<file path="config.mk">
export PLATFORM = ihp-sg13g2
export DESIGN_NAME = dcache_wb_buffer
export DESIGN_NICKNAME = d
export VERILOG_FILES = /design/src/rtl/dcache_wb_buffer_pkg.sv /design/src/rtl/dcache_wb_buffer_cam.sv /design/src/rtl/dcache_wb_buffer.sv
export SDC_FILE = /design/constraint.sdc
export NUM_CORES = 1
export LEC_CHECK = 0
export ABC_AREA = 1
export BUFFER_PORTS_ARGS = -buffer_cell sg13g2_buf_2
export CORE_ASPECT_RATIO = 0.75
export CORE_MARGIN = 20
export CORE_UTILIZATION = 59
export CTS_CLUSTER_SIZE = 6
export DETAILED_ROUTE_END_ITERATION = 16
export GPL_TIMING_DRIVEN = 0
export PLACE_DENSITY = 0.84
export SETUP_SLACK_MARGIN = 0.3
export SYNTH_ARGS = -nofsm -noshare
export SYNTH_HDL_FRONTEND = slang
export SYNTH_SLANG_ARGS = --single-unit
export TNS_END_PERCENT = 10
</file>
<file path="constraint.sdc">
create_clock -name clock -period 2.55 [get_ports clock]
set_input_delay 0.51 -clock clock [delete_from_list [all_inputs] [get_ports clock]]
set_output_delay 0.51 -clock clock [all_outputs]
set_load 0.01 [all_outputs]
</file>
<file path="src/rtl/dcache_wb_buffer_pkg.sv">
// Shared types for the Dcache write-back buffer: victim address, bus command,
// buffer entry and controller state.
package dcache_wb_buffer_pkg;

  localparam int unsigned TAG_W = 8;
  localparam int unsigned SET_W = 5;

  typedef struct packed {
    logic [TAG_W-1:0] tag;
    logic [SET_W-1:0] set_index;
  } SASS_ADDR;

  typedef enum logic [1:0] {
    BUS_NONE  = 2'h0,
    BUS_LOAD  = 2'h1,
    BUS_STORE = 2'h2
  } BUS_COMMAND;

  typedef struct packed {
    logic        valid;
    SASS_ADDR    addr;
    logic [63:0] data;
  } WB_ENTRY_t;

  typedef enum logic [1:0] {
    WB_IDLE  = 2'd0,
    WB_DRAIN = 2'd1,
    WB_FLUSH = 2'd2
  } WB_STATE_t;

  // Line-aligned byte address of a victim line.
  function automatic logic [63:0] wb_bus_addr(SASS_ADDR a);
    return 64'({a.tag, a.set_index, 3'b000});
  endfunction

endpackage

</file>
<file path="src/rtl/dcache_wb_buffer_cam.sv">
// Address-match CAM over the write-back entries: per-entry match vector plus
// the index of the (unique) matching entry.
module wb_cam
  import dcache_wb_buffer_pkg::*;
#(
  parameter int unsigned WB_DEPTH = 4,
  parameter int unsigned IDX_W    = $clog2(WB_DEPTH)
) (
  input  WB_ENTRY_t [WB_DEPTH-1:0] entries_i,
  input  SASS_ADDR                 key_i,
  output logic [WB_DEPTH-1:0]      match_o,
  output logic [IDX_W-1:0]         idx_o
);

  always_comb begin
    match_o = '0;
    idx_o   = '0;
    for (int unsigned i = 0; i < WB_DEPTH; i++) begin
      if (entries_i[i].valid && (entries_i[i].addr == key_i)) begin
        match_o[i] = 1'b1;
        idx_o      = IDX_W'(i);
      end
    end
  end

endmodule

</file>
<file path="src/rtl/dcache_wb_buffer.sv">
// Circular write-back buffer between the Dcache and memory: absorbs dirty
// victims, coalesces repeats, serves load-miss lookups and drains on flush.
module dcache_wb_buffer
  import dcache_wb_buffer_pkg::*;
#(
  parameter int unsigned WB_DEPTH = 4
) (
  input  logic        clock,
  input  logic        reset,
  input  logic        evict_en,
  input  logic        evict_valid,
  input  logic        evict_dirty,
  input  SASS_ADDR    evict_addr,
  input  logic [63:0] evict_data,
  output logic        wb_full,
  input  SASS_ADDR    rd_addr,
  output logic        rd_hit,
  output logic [63:0] rd_data,
  input  logic        mem_grant,
  output BUS_COMMAND  proc2mem_command,
  output logic [63:0] proc2mem_addr,
  output logic [63:0] proc2mem_data,
  input  logic [3:0]  mem2proc_response,
  input  logic        flush_req,
  output logic        flush_done
);

  localparam int unsigned PTR_W = $clog2(WB_DEPTH);

  WB_ENTRY_t [WB_DEPTH-1:0] buf_q, buf_d;
  logic [PTR_W-1:0]         head_q, head_d, tail_q, tail_d;
  logic [PTR_W:0]           count_q, count_d;
  WB_STATE_t                state_q, state_d;

  logic [WB_DEPTH-1:0] rd_match, wr_match;
  logic [PTR_W-1:0]    rd_idx, wr_idx;
  logic                issue, pop, push, coalesce, push_new;

  wb_cam #(.WB_DEPTH(WB_DEPTH)) u_rd_cam (
    .entries_i (buf_q),
    .key_i     (rd_addr),
    .match_o   (rd_match),
    .idx_o     (rd_idx)
  );

  wb_cam #(.WB_DEPTH(WB_DEPTH)) u_wr_cam (
    .entries_i (buf_q),
    .key_i     (evict_addr),
    .match_o   (wr_match),
    .idx_o     (wr_idx)
  );

  assign issue    = (count_q != '0) && mem_grant;
  assign pop      = issue && (mem2proc_response != '0);
  assign wb_full  = (count_q == (PTR_W+1)'(WB_DEPTH)) || (state_q == WB_FLUSH);
  assign push     = evict_en && evict_valid && evict_dirty && !wb_full;
  // A match on the head that leaves this cycle must become a fresh tail entry.
  assign coalesce = (|wr_match) && !(pop && wr_match[head_q]);
  assign push_new = push && !coalesce;

  assign proc2mem_command = issue ? BUS_STORE : BUS_NONE;
  assign proc2mem_addr    = issue ? wb_bus_addr(buf_q[head_q].addr) : '0;
  assign proc2mem_data    = issue ? buf_q[head_q].data : '0;
  assign rd_hit           = |rd_match;
  assign rd_data          = rd_hit ? buf_q[rd_idx].data : '0;
  assign flush_done       = (state_q == WB_FLUSH) && (count_q == '0);

  always_comb begin
    buf_d   = buf_q;
    head_d  = head_q;
    tail_d  = tail_q;
    count_d = count_q;
    if (push && coalesce) begin
      buf_d[wr_idx].data = evict_data;
    end
    if (pop) begin
      buf_d[head_q].valid = 1'b0;
      head_d              = head_q + 1'b1;
    end
    if (push_new) begin
      buf_d[tail_q] = '{valid: 1'b1, addr: evict_addr, data: evict_data};
      tail_d        = tail_q + 1'b1;
    end
    if (push_new && !pop) begin
      count_d = count_q + 1'b1;
    end else if (!push_new && pop) begin
      count_d = count_q - 1'b1;
    end
  end

  always_comb begin
    state_d = state_q;
    unique case (state_q)
      WB_IDLE:  if (push) state_d = WB_DRAIN;
      WB_DRAIN: if (count_d == '0) state_d = WB_IDLE;
      WB_FLUSH: if (count_q == '0) state_d = WB_IDLE;
      default:  state_d = WB_IDLE;
    endcase
    if (flush_req) begin
      state_d = WB_FLUSH;
    end
  end

  always_ff @(posedge clock or negedge reset) begin
    if (!reset) begin
      buf_q   <= '0;
      head_q  <= '0;
      tail_q  <= '0;
      count_q <= '0;
      state_q <= WB_IDLE;
    end else begin
      buf_q   <= buf_d;
      head_q  <= head_d;
      tail_q  <= tail_d;
      count_q <= count_d;
      state_q <= state_d;
    end
  end

endmodule

</file>
# After elaboration in Yosys (flattened, before gate mapping)
# Cells that the tools add are included.
[totals]
reg_bits = 321
input_bits = 101
output_inout_bits = 197
elab_cells = 125
[op_classes]
add_sub_neg = 4
n_eq_ne = 14
n_reduce_logical = 37
muxes = 43
magnitude_cmp = 7
[ops]
columns = ["operator", "count"]
rows = [
  ["$bwmux 312", 3],
  ["$mux 312", 3],
  ["$demux 78 s2", 3],
  ["$bmux 78 s2", 2],
  ["$mux 64", 4],
  ["$mux 78", 2],
  ["$eq 13x13->1", 8],
  ["$mux 77", 1],
  ["$logic_and 1x1->1", 23],
  ["$mux 2", 9],
  ["$mux 16", 1],
  ["$lt 2x3->1 const B", 4],
  ["$mux 1", 11],
  ["$reduce_or 4->1", 2],
  ["$ge 2x1->1 const B", 3],
  ["$logic_not 3->1", 2],
  ["$mux 3", 2],
  ["$ne 3x3->1 const B", 2],
  ["$pmux 2 s3", 1],
  ["$logic_not 1->1", 5],
  ["$add 2x1->2 const B", 2],
  ["$reduce_bool 4->1", 1],
  ["$add 3x1->3 const B", 1],
  ["$eq 3x3->1 const B", 1],
  ["other kinds (9)", 9],
]

# Logic depth before layout (Yosys ltp)
# Gate-level depths: netlist of the first run.
[logic_depth]
word_depth = 18
depth_mapped = 21
depth_no_buf = 20

# By module
# Synthesis of the first run repeated with hierarchy kept, for this count alone.
[unflattened]
cells_unflattened = 2293
hier_area_um2 = 34552.7
[by_module_without_submodules]
columns = ["module", "instances", "seq_area_each_um2", "area_per_inst_um2", "cells_per_inst"]
rows = [
  ["dcache_wb_buffer", 1, 15725.4, 31469.0, 1915],
  ["wb_cam", 2, 0.0, 1541.9, 189],
]

# Worst setup path after synthesis of the first run
# Ideal clock, no wire load.
[synth_path]
kind = "in2out"
startpoint = "input rd_addr[12] in the netlist's numbering"
endpoint = "output rd_data[54]"
path_buffers = 3
setup_slack_ns = 0.388
arrival_ns = 1.652
path_stages = 13
required_ns = 2.040
cell_sequence = "buf_1 -> inv_1 -> nand2_1 -> nand4_1 -> nor4_1 -> nand4_1 -> nor2_1 -> nor2_1 -> nand2_1 -> buf_2 -> buf_2 -> nand3_1 -> a21oi_1"
[synth_between]
elab_cells_between_ends = 19
cone_classes = "4 x eq/ne; 10 x mux; 5 x reduce/logical"
[synth_rtl]
columns = ["item", "line", "source"]
rows = [
  ["start, declared", "dcache_wb_buffer.sv:16", "input SASS_ADDR rd_addr,"],
  ["$eq 13x13->1", "dcache_wb_buffer_cam.sv:19", "if (entries_i[i].valid && (entries_i[i].addr == key_i)) begin"],
  ["$logic_and 1x1->1", "dcache_wb_buffer_cam.sv:19", ""],
  ["$mux 1", "dcache_wb_buffer_cam.sv:19", ""],
  ["$reduce_or 4->1 (*)", "dcache_wb_buffer.sv:64", "assign rd_hit = |rd_match;"],
  ["named net rd_hit", "dcache_wb_buffer.sv:17", "output logic rd_hit,"],
  ["$mux 64 (*)", "dcache_wb_buffer.sv:65", "assign rd_data = rd_hit ? buf_q[rd_idx].data : '0;"],
  ["end, declared", "dcache_wb_buffer.sv:18", "output logic [63:0] rd_data,"],
]
# Mark *: on every way through the listed nets, which the timed path passes. The rest lies on a longest branch. The select of a mux whose other input is x is not followed.

# Worst setup path after layout of the first run
[layout_path]
startpoint = "register buf_q[146] in the netlist's numbering"
endpoint = "output rd_data[47]"
[layout_between]
elab_chain_cells = 8
elab_cells_between_ends = 10
cone_classes = "1 x eq/ne; 7 x mux; 2 x reduce/logical"
[layout_lines]
columns = ["item", "line", "source"]
rows = [
  ["start, declared", "dcache_wb_buffer.sv:30", "WB_ENTRY_t [WB_DEPTH-1:0] buf_q, buf_d;"],
  ["start signal, assigned", "dcache_wb_buffer.sv:112", "buf_q <= buf_d;"],
  ["$eq 13x13->1 (*)", "dcache_wb_buffer_cam.sv:19", ""],
  ["$logic_and 1x1->1 (*)", "dcache_wb_buffer_cam.sv:19", ""],
  ["$mux 1", "dcache_wb_buffer_cam.sv:19", ""],
  ["$mux 2 (2 in a row)", "dcache_wb_buffer_cam.sv:19", ""],
  ["$bmux 78 s2", "dcache_wb_buffer.sv:65", ""],
  ["$mux 64 (implied by the code)", "dcache_wb_buffer.sv:65", ""],
  ["$mux 64 (*)", "dcache_wb_buffer.sv:65", ""],
]
# Every way passes the cells marked *; elsewhere a longest branch is shown, timed or not. The select of a mux whose other input is x is not followed.

==> impl_metrics.csv, run 1 <==
group,metric,value,unit
detailed_routing,route.detailed.drc,0,
timing,final_min_period_over_clock_period,113,%
clocking,clk_pin_slew_worst_setup_hold_paths,0.02,ns
detailed_routing,ant_nets,0,
logic_synthesis,syn_area_per_cell,14.3,µm²
worst_setup_path,path_max_fanout,8,
detailed_routing,finalWirelength,137000,µm
job,max-cap-violations,0,
finish,num-nets-final,3209,
worst_hold_path,hold-path-cell-count,2,
floorplan,die_height,251,µm
worst_hold_path,holdCritStartpoint,"buf_q[248]",
detailed_routing,detailedRoute.firstIterationViolations,3933,
worst_hold_path,worst_hold_path_class,"reg -> reg",
logic_synthesis,synth_seq_cells,321,
pwr,netSwitchingFraction,31.2,%
finish,storage_cell_area,15700,µm²
logic_synthesis,synthSimpleGateAreaFrac,17.9,%
finish,area_delta_synth_final,32.5,%
logic_synthesis,synthMuxAreaShare,3.31,%
worst_setup_path,reg2reg_to,"buf_q[311]",
pwr,pwr_cell_area,480,nW/µm²
pwr,vdd.ir_drop.worst,9.37,mV
clocking,ctsHtreeMaxLevel,3,
placed_design,detailed_place.area,39000,µm²
finish,stdcell_area,46600,µm²
global_route,pin_count_of_the_biggest_net_entering_global_routing,9,
timing,hold_viol,0,
finish,num_antenna_cells,0,
run_status,failed_checks,"setup timing",
detailed_routing,routed-wl-metal4,26000,µm
timing,layout_setup_ws,-0.340,ns
timing,drv_slew,0,
clocking,root_buffer,"sg13g2_buf_16",
logic_synthesis,synth_compound_gate_area_share,17.7,%
detailed_routing,wl_per_cell,44.1,µm
logic_synthesis,postSynth.topFlopCell,"sg13g2_dfrbpq_1",
detailed_routing,detailedRoute.firstPassIterationCount,9,
timing,worstMarginPinSlew,0.312,ns
floorplan,start_util,60.1,%
floorplan,std_cell_rows,55,
worst_setup_path,ff2ff_setup_slack,-0.28,ns
finish,multiInputGateArea,14900,µm²
timing,post-route-min-period,2.89,ns
logic_synthesis,ys_seq_area_share,44.8,%
logic_synthesis,synth_comb_area_leader,"simple AND/OR/NAND/NOR gates",
worst_setup_path,critical_path.startpoint_type,"register",
timing,final.setup_skew,0.0122,ns
detailed_routing,metal2_wire_length,51100,µm
worst_setup_path,setup.worst_path.end_class,"primary output",
timing,fin_setup_tns,-22.76,ns
clocking,tritoncts_num_sinks,321,
logic_synthesis,yosysWarningCount,1,
detailed_routing,vias_per_cell,7.82,
clocking,number_of_buffers_added_by_the_clock_tree_synthesis_step,63,
global_route,first_pass_grt_wire_length,173000,µm
floorplan,n_tap_cell,0,
global_route,number_of_antenna_violations_at_the_first_check_in_global_routing,0,
worst_setup_path,cp.arrival,2.38,ns
run_status,run_status,"finished, violations left",
clocking,cts-hold-fix-buffers,0,
worst_setup_path,critical_path.reg2reg.startpoint,"count_q[0]",
pwr,static-leakage-power,1290,nW
pwr,design_internal_power,15.4,mW
pwr,clock_power_share,24.9,%
detailed_routing,dr_wl_metal3,54700,µm
logic_synthesis,synthCells,2458,
floorplan,core_region_area,58500,µm²
logic_synthesis,syn_area,35100,µm²
worst_setup_path,depth_of_the_worst_register_to_register_path,35,
timing,setup_viol,222,
timing,max_frequency,346,MHz
global_route,global_route_total_usage_across_every_layer,19.1,%
pwr,p_seq_share,44.3,%
placed_design,hpwlAfterDp,85100,µm
worst_hold_path,min_delay_worst_endpoint,"buf_q[248]",
logic_synthesis,xor_xnor_share_of_the_synthesized_area,2.11,%
finish,fillCellCount,1888,
clocking,tritoncts,"done",
floorplan,die_width,322,µm
global_route,number_of_global_route_vias_before_repair,20900,
logic_synthesis,synth_cell_type_count,35,
finish,layout.cells.most_common,"sg13g2_nand2_1",
worst_setup_path,path_class,"reg -> out",
finish,layout.cells.most_common_list,"sg13g2_nand2_1, sg13g2_o21ai_1, sg13g2_dfrbpq_1",
floorplan,io-pin-count,298,
timing,grt_setup_unrepaired,"yes",
detailed_routing,via_count,24300,
clocking,clk_path_buf_depth,3,
worst_setup_path,required,2.04,ns
timing,max-slew-margin-rel,87.6,%
pwr,p_sw,6.96,mW
global_route,remaining_overflow_grt,0,
clocking,clock_insertion_delay_at_the_later_pin_of_the_skew_report,0.29,ns
placed_design,port_buffers,220,
timing,max_fanout_violation_count,0,
finish,share_of_post_route_cells_with_drive_strength_above_1,25.4,%
placed_design,globalplace.congestion,0.644,
pwr,share_of_power_burned_in_combinational_logic,30.8,%
floorplan,floorplan.die_area,80900,µm²
worst_setup_path,worstSetupStartpoint,"buf_q[146]",
## what timing repair did
action / CTS / global route
setup buffers: 73 / 38
setup endpoints to repair: 410 / 402
pin swaps: 35 / 78
resized for setup: 387 / 244
## cell families after synthesis
kind of cell / Yosys count
buffers and inverters: 557
DFF: 321
AOI/OAI and AO/OA: 650
and+or+nand+nor: 814
xor gates and xnor gates: 51
other: 1
muxes: 64
## synthesized netlist by cell type, types with 8 or more instances
cell | number | area share, %
sg13g2_nand3_1 | 79 | 2.0
sg13g2_nor2_1 | 85 | 1.8
sg13g2_buf_4 | 35 | 1.4
sg13g2_o21ai_1 | 326 | 8.4
sg13g2_mux2_1 | 64 | 3.3
sg13g2_a22oi_1 | 166 | 5.1
sg13g2_nand2b_1 | 13 | 0.34
sg13g2_a21oi_1 | 151 | 3.9
sg13g2_inv_1 | 262 | 4.1
sg13g2_buf_1 | 148 | 3.1
sg13g2_xor2_1 | 28 | 1.2
sg13g2_nand2_1 | 572 | 12
sg13g2_buf_2 | 41 | 1.1
sg13g2_inv_2 | 8 | 0.17
sg13g2_buf_8 | 47 | 3.2
sg13g2_nand2_2 | 8 | 0.25
sg13g2_xnor2_1 | 23 | 0.95
sg13g2_nand4_1 | 16 | 0.50
sg13g2_dfrbpq_1 | 321 | 45
## cell type report
cell class	instances	share of cell area, %
tie	52	0.810
inverter	280	3.60
timing repair buffer	534	14.6
clock buffer	66	6.38
buffer	277	8.76
multi-input combinational	1579	32.1
sequential	321	33.8
## power groups by stage
stage,clock network [mW],registers [mW],logic [mW]
3_3_place_gp,0,9.78,5.06
2_1_floorplan,0,9.56,3.50
5_1_grt,5.65,9.95,7.13
6_report,5.56,9.90,6.87
4_1_cts,5.40,9.73,5.86
3_5_place_dp,0,9.74,5.52
## worst max-delay path: stages, from the launching register on
cell             delay (ns)
sg13g2_dfrbpq_1        0.20
sg13g2_buf_4           0.13
sg13g2_inv_1           0.06
sg13g2_a221oi_1        0.26
sg13g2_nand4_1         0.29
sg13g2_nor2_2          0.18
sg13g2_buf_1           0.10
sg13g2_o21ai_1         0.08
sg13g2_buf_4           0.13
sg13g2_buf_16          0.10
sg13g2_buf_16          0.08
sg13g2_buf_16          0.08
sg13g2_buf_1           0.07
sg13g2_nand2_2         0.04
sg13g2_o21ai_1         0.07
sg13g2_a21oi_1         0.11
sg13g2_buf_2           0.13
## through the flow
step / worst slack (ns) / hold slack (ns) / util (%) / std cells / total power [mW]
4_1_cts: -0.0733 / 0.312 / 76.6 / 3071 / 21.0
3_3_place_gp: -2.22 / 0.293 / 64.1 / 2729 / 14.8
5_1_grt: -0.361 / 0.329 / 79.6 / 3109 / 22.7
3_5_place_dp: -1.14 / 0.300 / 66.7 / 2932 / 15.3
6_report: -0.340 / 0.315 / 79.6 / 3109 / 22.3
2_1_floorplan: 0.388 / 0.280 / - / 2509 / 13.1
## registers in the layout (all words and copies together), names as in the netlist
register  cells
buf_q       312
count_q       3
state_q       2
tail_q        2
head_q        2
## routing by layer
layer	part of all wire, %	track usage [%]
Metal2	37	42.2
Metal3	40	30.5
Metal4	19	4.60
Metal5	3.9	0.666
## how the worst max path moves through the flow
stage / slack (ns) / to
2_1_floorplan: 0.39 / rd_data[54]
3_3_place_gp: -2.22 / buf_q[117]
3_5_place_dp: -1.14 / buf_q[136]
4_1_cts: -0.07 / rd_data[20]
5_1_grt: -0.36 / buf_q[311]
6_report: -0.34 / rd_data[47]
Note: power is estimated with default switching activity, not from simulation.
==> run 2: changes to the inputs <==
Settings changed: ABC_AREA 1 to 0, MAX_ROUTING_LAYER set to Metal4.
==> impl_metrics.csv, run 2 <==
group,metric,value,unit
run_status,run_status,"finished clean",
logic_synthesis,synth_cell_type_count,36,
floorplan,floorplan.die_area,82100,µm²
timing,layout_setup_ws,0.00254,ns
pwr,static-leakage-power,1350,nW
finish,registers.top_by_ff_count,"buf_q",
pwr,pwr_cell_area,489,nW/µm²
timing,max_fanout_violation_count,0,
timing,max-slew-margin-rel,85.8,%
logic_synthesis,synth_seq_cells,321,
global_route,remaining_overflow_grt,0,
logic_synthesis,synthCells,1620,
clocking,tritoncts_num_sinks,321,
detailed_routing,detailedRoute.firstPassIterationCount,4,
clocking,clock_insertion_delay_at_the_later_pin_of_the_skew_report,0.28,ns
finish,instances_no_fill,2165,
timing,setup_viol,0,
detailed_routing,ant_nets,0,
detailed_routing,route.detailed.drc,0,
timing,final.setup_skew,0.00663,ns
timing,hold-worst-slack,0.283,ns
timing,post-route-min-period,2.55,ns
clocking,number_of_buffers_added_by_the_clock_tree_synthesis_step,63,
timing,hold_viol,0,
logic_synthesis,synth_comb_area_leader,"multiplexers",
logic_synthesis,postSynth.topFlopCell,"sg13g2_dfrbpq_1",
worst_setup_path,path_class,"in -> out",
worst_setup_path,required,2.04,ns
worst_hold_path,worst_hold_path_class,"reg -> reg",
detailed_routing,detailedRoute.firstIterationViolations,1411,
clocking,clk_pin_slew_worst_setup_hold_paths,0.02,ns
logic_synthesis,synth_compound_gate_area_share,2.16,%
placed_design,placed_cells_incl_taps,2041,
pwr,vdd.ir_drop.worst,10.5,mV
finish,num-nets-final,2265,
clocking,cts-hold-fix-buffers,0,
worst_setup_path,path_max_fanout,8,
detailed_routing,via_count,15500,
timing,worstMarginPinSlew,0.355,ns
floorplan,core_region_area,59000,µm²
logic_synthesis,ys_seq_area_share,44.0,%
global_route,global_route_total_usage_across_every_layer,19.5,%
finish,num_antenna_cells,0,
clocking,ctsHtreeMaxLevel,3,
global_route,number_of_antenna_violations_at_the_first_check_in_global_routing,0,
floorplan,die_width,324,µm
pwr,finalPower,22.3,mW
logic_synthesis,synthMuxAreaShare,30.4,%
finish,largest_reg_flops,312,
clocking,root_buffer,"sg13g2_buf_16",
floorplan,start_util,60.6,%
logic_synthesis,syn_area_per_cell,22.1,µm²
finish,largest_registers,"buf_q (312), count_q (3)",
clocking,tritoncts,"done",
worst_setup_path,cp.arrival,2.04,ns
detailed_routing,wl_per_cell,44.6,µm
detailed_routing,finalWirelength,96500,µm
global_route,first_pass_grt_wire_length,132000,µm
timing,max_frequency,393,MHz
placed_design,port_buffers,219,
worst_setup_path,cpPeakStageDelay,0.18,ns
timing,drv_slew,0,
finish,share_of_post_route_cells_with_drive_strength_above_1,29.9,%
timing,final_min_period_over_clock_period,99.9,%
worst_setup_path,timing.critical_path.slowest_stage_cell,"sg13g2_nand4_1",
floorplan,die_height,253,µm
job,max-cap-violations,0,
logic_synthesis,xor_xnor_share_of_the_synthesized_area,4.34,%
floorplan,n_tap_cell,0,
placed_design,globalplace.congestion,0.726,
logic_synthesis,synth.most_common_cell,"sg13g2_mux2_1",
timing,grt_setup_unrepaired,"yes",
floorplan,std_cell_rows,55,
logic_synthesis,yosysWarningCount,1,
global_route,pin_count_of_the_biggest_net_entering_global_routing,9,
finish,layout.cells.most_common,"sg13g2_mux2_1",
logic_synthesis,synth.top_cells.by_count,"sg13g2_mux2_1, sg13g2_dfrbpq_1, sg13g2_nand2_1, sg13g2_buf_1, sg13g2_xnor2_1",
logic_synthesis,synth_area_leaders,"sg13g2_dfrbpq_1, sg13g2_mux2_1, sg13g2_mux4_1",
worst_setup_path,setup.worst_path.end_class,"primary output",
logic_synthesis,syn_area,35800,µm²
floorplan,io-pin-count,298,
placed_design,dp_slack,-0.854,ns
clocking,clk_path_buf_depth,3,
logic_synthesis,post-synth-top-area-cell,"sg13g2_dfrbpq_1",
global_route,number_of_global_route_vias_before_repair,15600,
finish,area_delta_synth_final,27.7,%
detailed_routing,vias_per_cell,7.16,
worst_setup_path,critical_path.startpoint_type,"primary input",
worst_setup_path,crit_path_cell_chain,"buf_16 -> xnor2_1 -> nand4_1 -> nor4_2 -> buf_2 -> buf_16 -> buf_8 -> buf_8 -> mux2_1 -> mux2_1 -> nand2_1 -> a21oi_1 -> buf_2",
placed_design,hpwlAfterDp,67100,µm
logic_synthesis,synth_top_area_share,44.0,%
finish,layout.cells.most_common_list,"sg13g2_mux2_1, sg13g2_dfrbpq_1, sg13g2_buf_2",
logic_synthesis,synthSimpleGateAreaFrac,8.49,%
run 2: area by class of cell:
class / count / area (µm²)
multi-input combinational: 1043 / 16700
sequential: 321 / 15700
fill: 1975 / 13300
timing repair buffer: 428 / 5470
buffer: 247 / 4390
clock buffer: 66 / 2970
tie: 52 / 377
inverter: 8 / 43.5
run 2: metal layers:
metal,GRT usage [%],wire length [µm],up-vias
Metal3,22.9,42400,814
Metal4,1.24,6700,0
Metal5,-,0,-
Metal2,33.3,47400,7636
Metal1,-,-,7052
run 2: through the flow:
step,TNS (ns),area (µm²),util (%)
after floorplan,0,36100,-
after global placement,-649.15,38100,64.6
after detailed placement,-172.42,39200,66.5
after CTS,0,44100,74.7
after global routing,-1.07,45600,77.4
final,0,45600,77.4
run 2: worst paths after layout:
check	end	slack (ns)	from	depth (start not counted)
min in group asynchronous	buf_q[79]	0.71	reset	2
setup reg to reg	buf_q[250]	0.30	buf_q[73]	14
hold reg to reg	state_q[0]	0.28	state_q[1]	1
hold / removal	state_q[0]	0.28	state_q[1]	1
max in group asynchronous	buf_q[0]	0.89	reset	5
setup / recovery	rd_data[16]	0.003	rd_addr[7]	13
run 2: repair_timing:
item,CTS,global route
endpoints found under the setup margin,407,362
pin swaps,49,56
endpoints found under the hold margin,0,0
setup buffers,45,13
gates resized for setup,293,171
run 2: logic make-up after synthesis:
group,Yosys count
buffers and inverters,255
muxes,514
AOI/OAI and AO/OA,83
and+or+nand+nor,339
DFF,321
other,1
xor gates and xnor gates,107
run 2: worst max-delay path: cells and delay by family:
family,cells,cell delay (ns)
buffers and inverters,6,0.59
muxes,2,0.31
AOI/OAI and AO/OA,1,0.07
and+or+nand+nor,3,0.40
xor gates and xnor gates,1,0.15
run 2: where the power goes:
| group | total [mW] | switching, mW | internal (mW) |
|---|---|---|---|
| Sequential | 9.97 | 0.816 | 9.15 |
| Clock | 5.46 | 1.74 | 3.73 |
| Combinational | 6.90 | 2.71 | 4.19 |
==> run 3: changes to the inputs <==
Settings changed: CORE_UTILIZATION 59 to 32, PLACE_DENSITY 0.84 to 0.51.
==> impl_metrics.csv, run 3 (synthesized netlist as in run 2, its figures left out) <==
group,metric,value,unit
timing,hold_viol,0,
detailed_routing,detailedRoute.firstPassIterationCount,4,
worst_setup_path,setup.worst_path.end_class,"primary output",
worst_setup_path,path_class,"in -> out",
clocking,clock_insertion_delay_at_the_later_pin_of_the_skew_report,0.30,ns
floorplan,start_util,32.7,%
worst_setup_path,crit_path_cell_chain,"buf_2 -> xnor2_1 -> nand4_1 -> or4_1 -> buf_8 -> buf_8 -> buf_2 -> buf_8 -> mux2_1 -> nand2_1 -> a21oi_2 -> buf_2",
finish,layout.cells.most_common,"sg13g2_mux2_1",
floorplan,floorplan.die_area,140000,µm²
detailed_routing,vias_per_cell,6.49,
timing,final_min_period_over_clock_period,102,%
floorplan,die_width,426,µm
floorplan,n_tap_cell,0,
placed_design,placed_cells_incl_taps,2043,
timing,worstMarginPinSlew,0.383,ns
finish,fillCellCount,6433,
clocking,clk_pin_slew_worst_setup_hold_paths,0.02,ns
pwr,vdd.ir_drop.worst,6.08,mV
detailed_routing,dr_wl_metal3,46300,µm
worst_setup_path,cp.arrival,2.08,ns
detailed_routing,via_count,14200,
placed_design,port_buffers,219,
floorplan,std_cell_rows,75,
detailed_routing,detailedRoute.firstIterationViolations,531,
finish,area_delta_synth_final,26.2,%
placed_design,hpwlAfterDp,77400,µm
clocking,clk_path_buf_depth,3,
finish,largest_registers,"buf_q (312), count_q (3)",
floorplan,io-pin-count,298,
floorplan,core_region_area,109000,µm²
global_route,global_route_total_usage_across_every_layer,12.5,%
detailed_routing,routed-wl-metal4,1860,µm
clocking,number_of_buffers_added_by_the_clock_tree_synthesis_step,63,
timing,max_frequency,386,MHz
worst_setup_path,ff2ff_setup_slack,0.12,ns
run_status,failed_checks,"setup timing",
detailed_routing,metal2_wire_length,52000,µm
finish,largest_reg_flops,312,
detailed_routing,route.detailed.drc,0,
timing,post-route-min-period,2.59,ns
timing,layout_setup_ws,-0.0391,ns
pwr,pwr_cell_area,492,nW/µm²
worst_setup_path,required,2.04,ns
worst_setup_path,critical_path.startpoint_type,"primary input",
global_route,remaining_overflow_grt,0,
finish,layout.cells.most_common_list,"sg13g2_mux2_1, sg13g2_dfrbpq_1, sg13g2_buf_2",
placed_design,globalplace.congestion,0.643,
global_route,number_of_global_route_vias_before_repair,15400,
floorplan,die_height,329,µm
timing,final.setup_skew,0.0110,ns
finish,stdcell_area,45100,µm²
placed_design,detailed_place.area,39200,µm²
worst_setup_path,critical_path.endpoint,"rd_data[42]",
pwr,design_internal_power,17.1,mW
pwr,finalPower,22.2,mW
clocking,cts-hold-fix-buffers,0,
placed_design,dp_slack,-1.10,ns
timing,drv_slew,0,
worst_setup_path,worstSetupStartpoint,"rd_addr[10]",
timing,setup_viol,13,
detailed_routing,finalWirelength,100000,µm
worst_setup_path,cpPeakStageDelay,0.26,ns
timing,max_fanout_violation_count,0,
timing,grt_setup_unrepaired,"yes",
pwr,clock_power_share,25.0,%
finish,final_core_utilization,41.3,%
finish,share_of_post_route_cells_with_drive_strength_above_1,30.0,%
clocking,ctsHtreeMaxLevel,3,
finish,instances_no_fill,2182,
clocking,root_buffer,"sg13g2_buf_16",
worst_hold_path,holdCritStartpoint,"state_q[1]",
run_status,run_status,"finished, violations left",
clocking,tritoncts,"done",
worst_setup_path,reg2reg_to,"count_q[1]",
pwr,netSwitchingFraction,23.1,%
clocking,tritoncts_num_sinks,321,
pwr,static-leakage-power,4410,nW
worst_hold_path,worst_hold_path_class,"reg -> reg",
global_route,first_pass_grt_wire_length,140000,µm
worst_setup_path,depth_of_the_worst_register_to_register_path,27,
pwr,p_seq_share,44.4,%
detailed_routing,wl_per_cell,45.9,µm
pwr,p_sw,5.13,mW
global_route,pin_count_of_the_biggest_net_entering_global_routing,9,
worst_setup_path,path_max_fanout,8,
finish,registers.top_by_ff_count,"buf_q",
worst_setup_path,critical_path.reg2reg.startpoint,"count_q[0]",
finish,num_antenna_cells,0,
worst_setup_path,timing.critical_path.slowest_stage_cell,"sg13g2_or4_1",
job,max-cap-violations,0,
global_route,number_of_antenna_violations_at_the_first_check_in_global_routing,0,
detailed_routing,ant_nets,0,
timing,max-slew-margin-rel,84.7,%
finish,num-nets-final,2282,
pwr,share_of_power_burned_in_combinational_logic,30.6,%
==> run 3: what timing repair did <==
| item | in CTS | in global routing |
|---|---|---|
| pin swaps | 69 | 46 |
| gates resized for setup | 363 | 55 |
| setup buffers | 52 | 21 |
| endpoints found under the setup margin | 424 | 361 |
==> run 3: worst min path at each step <==
stage,depth (start not counted),slack (ns),to
2_1_floorplan,1,0.24,state_q[0]
4_1_cts,1,0.27,state_q[0]
3_5_place_dp,1,0.26,state_q[0]
6_report,1,0.27,state_q[0]
5_1_grt,1,0.28,state_q[0]
3_3_place_gp,1,0.26,state_q[0]
==> run 3: metal layers <==
metal | part of all wire [%] | GRT usage [%] | vias up
Metal3 | 46 | 15.3 | 215
Metal2 | 52 | 21.1 | 6874
Metal1 | - | - | 7080
Metal4 | 1.9 | 0.349 | 0
Metal5 | 0 | - | -
==> run 3: through the flow <==
stage,hold WS [ns],setup TNS (ns)
after floorplan,0.239,0
after global placement,0.258,-759.67
after detailed placement,0.263,-237.14
after CTS,0.273,-0.290
after global routing,0.277,-6.24
final,0.267,-0.206
==> run 3: area by class of cell <==
type	count	area (µm²)	area share, %
multi-input combinational	1043	16700	37.0
clock buffer	66	2970	6.59
sequential	321	15700	34.9
tie	52	377	0.836
inverter	8	43.5	0.0965
timing repair buffer	445	5130	11.4
buffer	247	4160	9.22
==> run 3: power groups by stage <==
stage	clock network, mW	logic, mW	registers [mW]
6_report	5.54	6.79	9.85
5_1_grt	5.76	7.21	9.98
4_1_cts	5.55	6.69	9.84
3_5_place_dp	0	6.36	9.89
3_3_place_gp	0	6.22	9.93
2_1_floorplan	0	4.89	9.66
==> run 3: critical path: cells and delay by family <==
family                 cells  cell delay [ns]
buffers and inverters      6             0.64
AND/OR/NAND/NOR            3             0.49
XOR/XNOR                   1             0.19
multiplexers               1             0.14
AO/OA/AOI/OAI              1             0.12
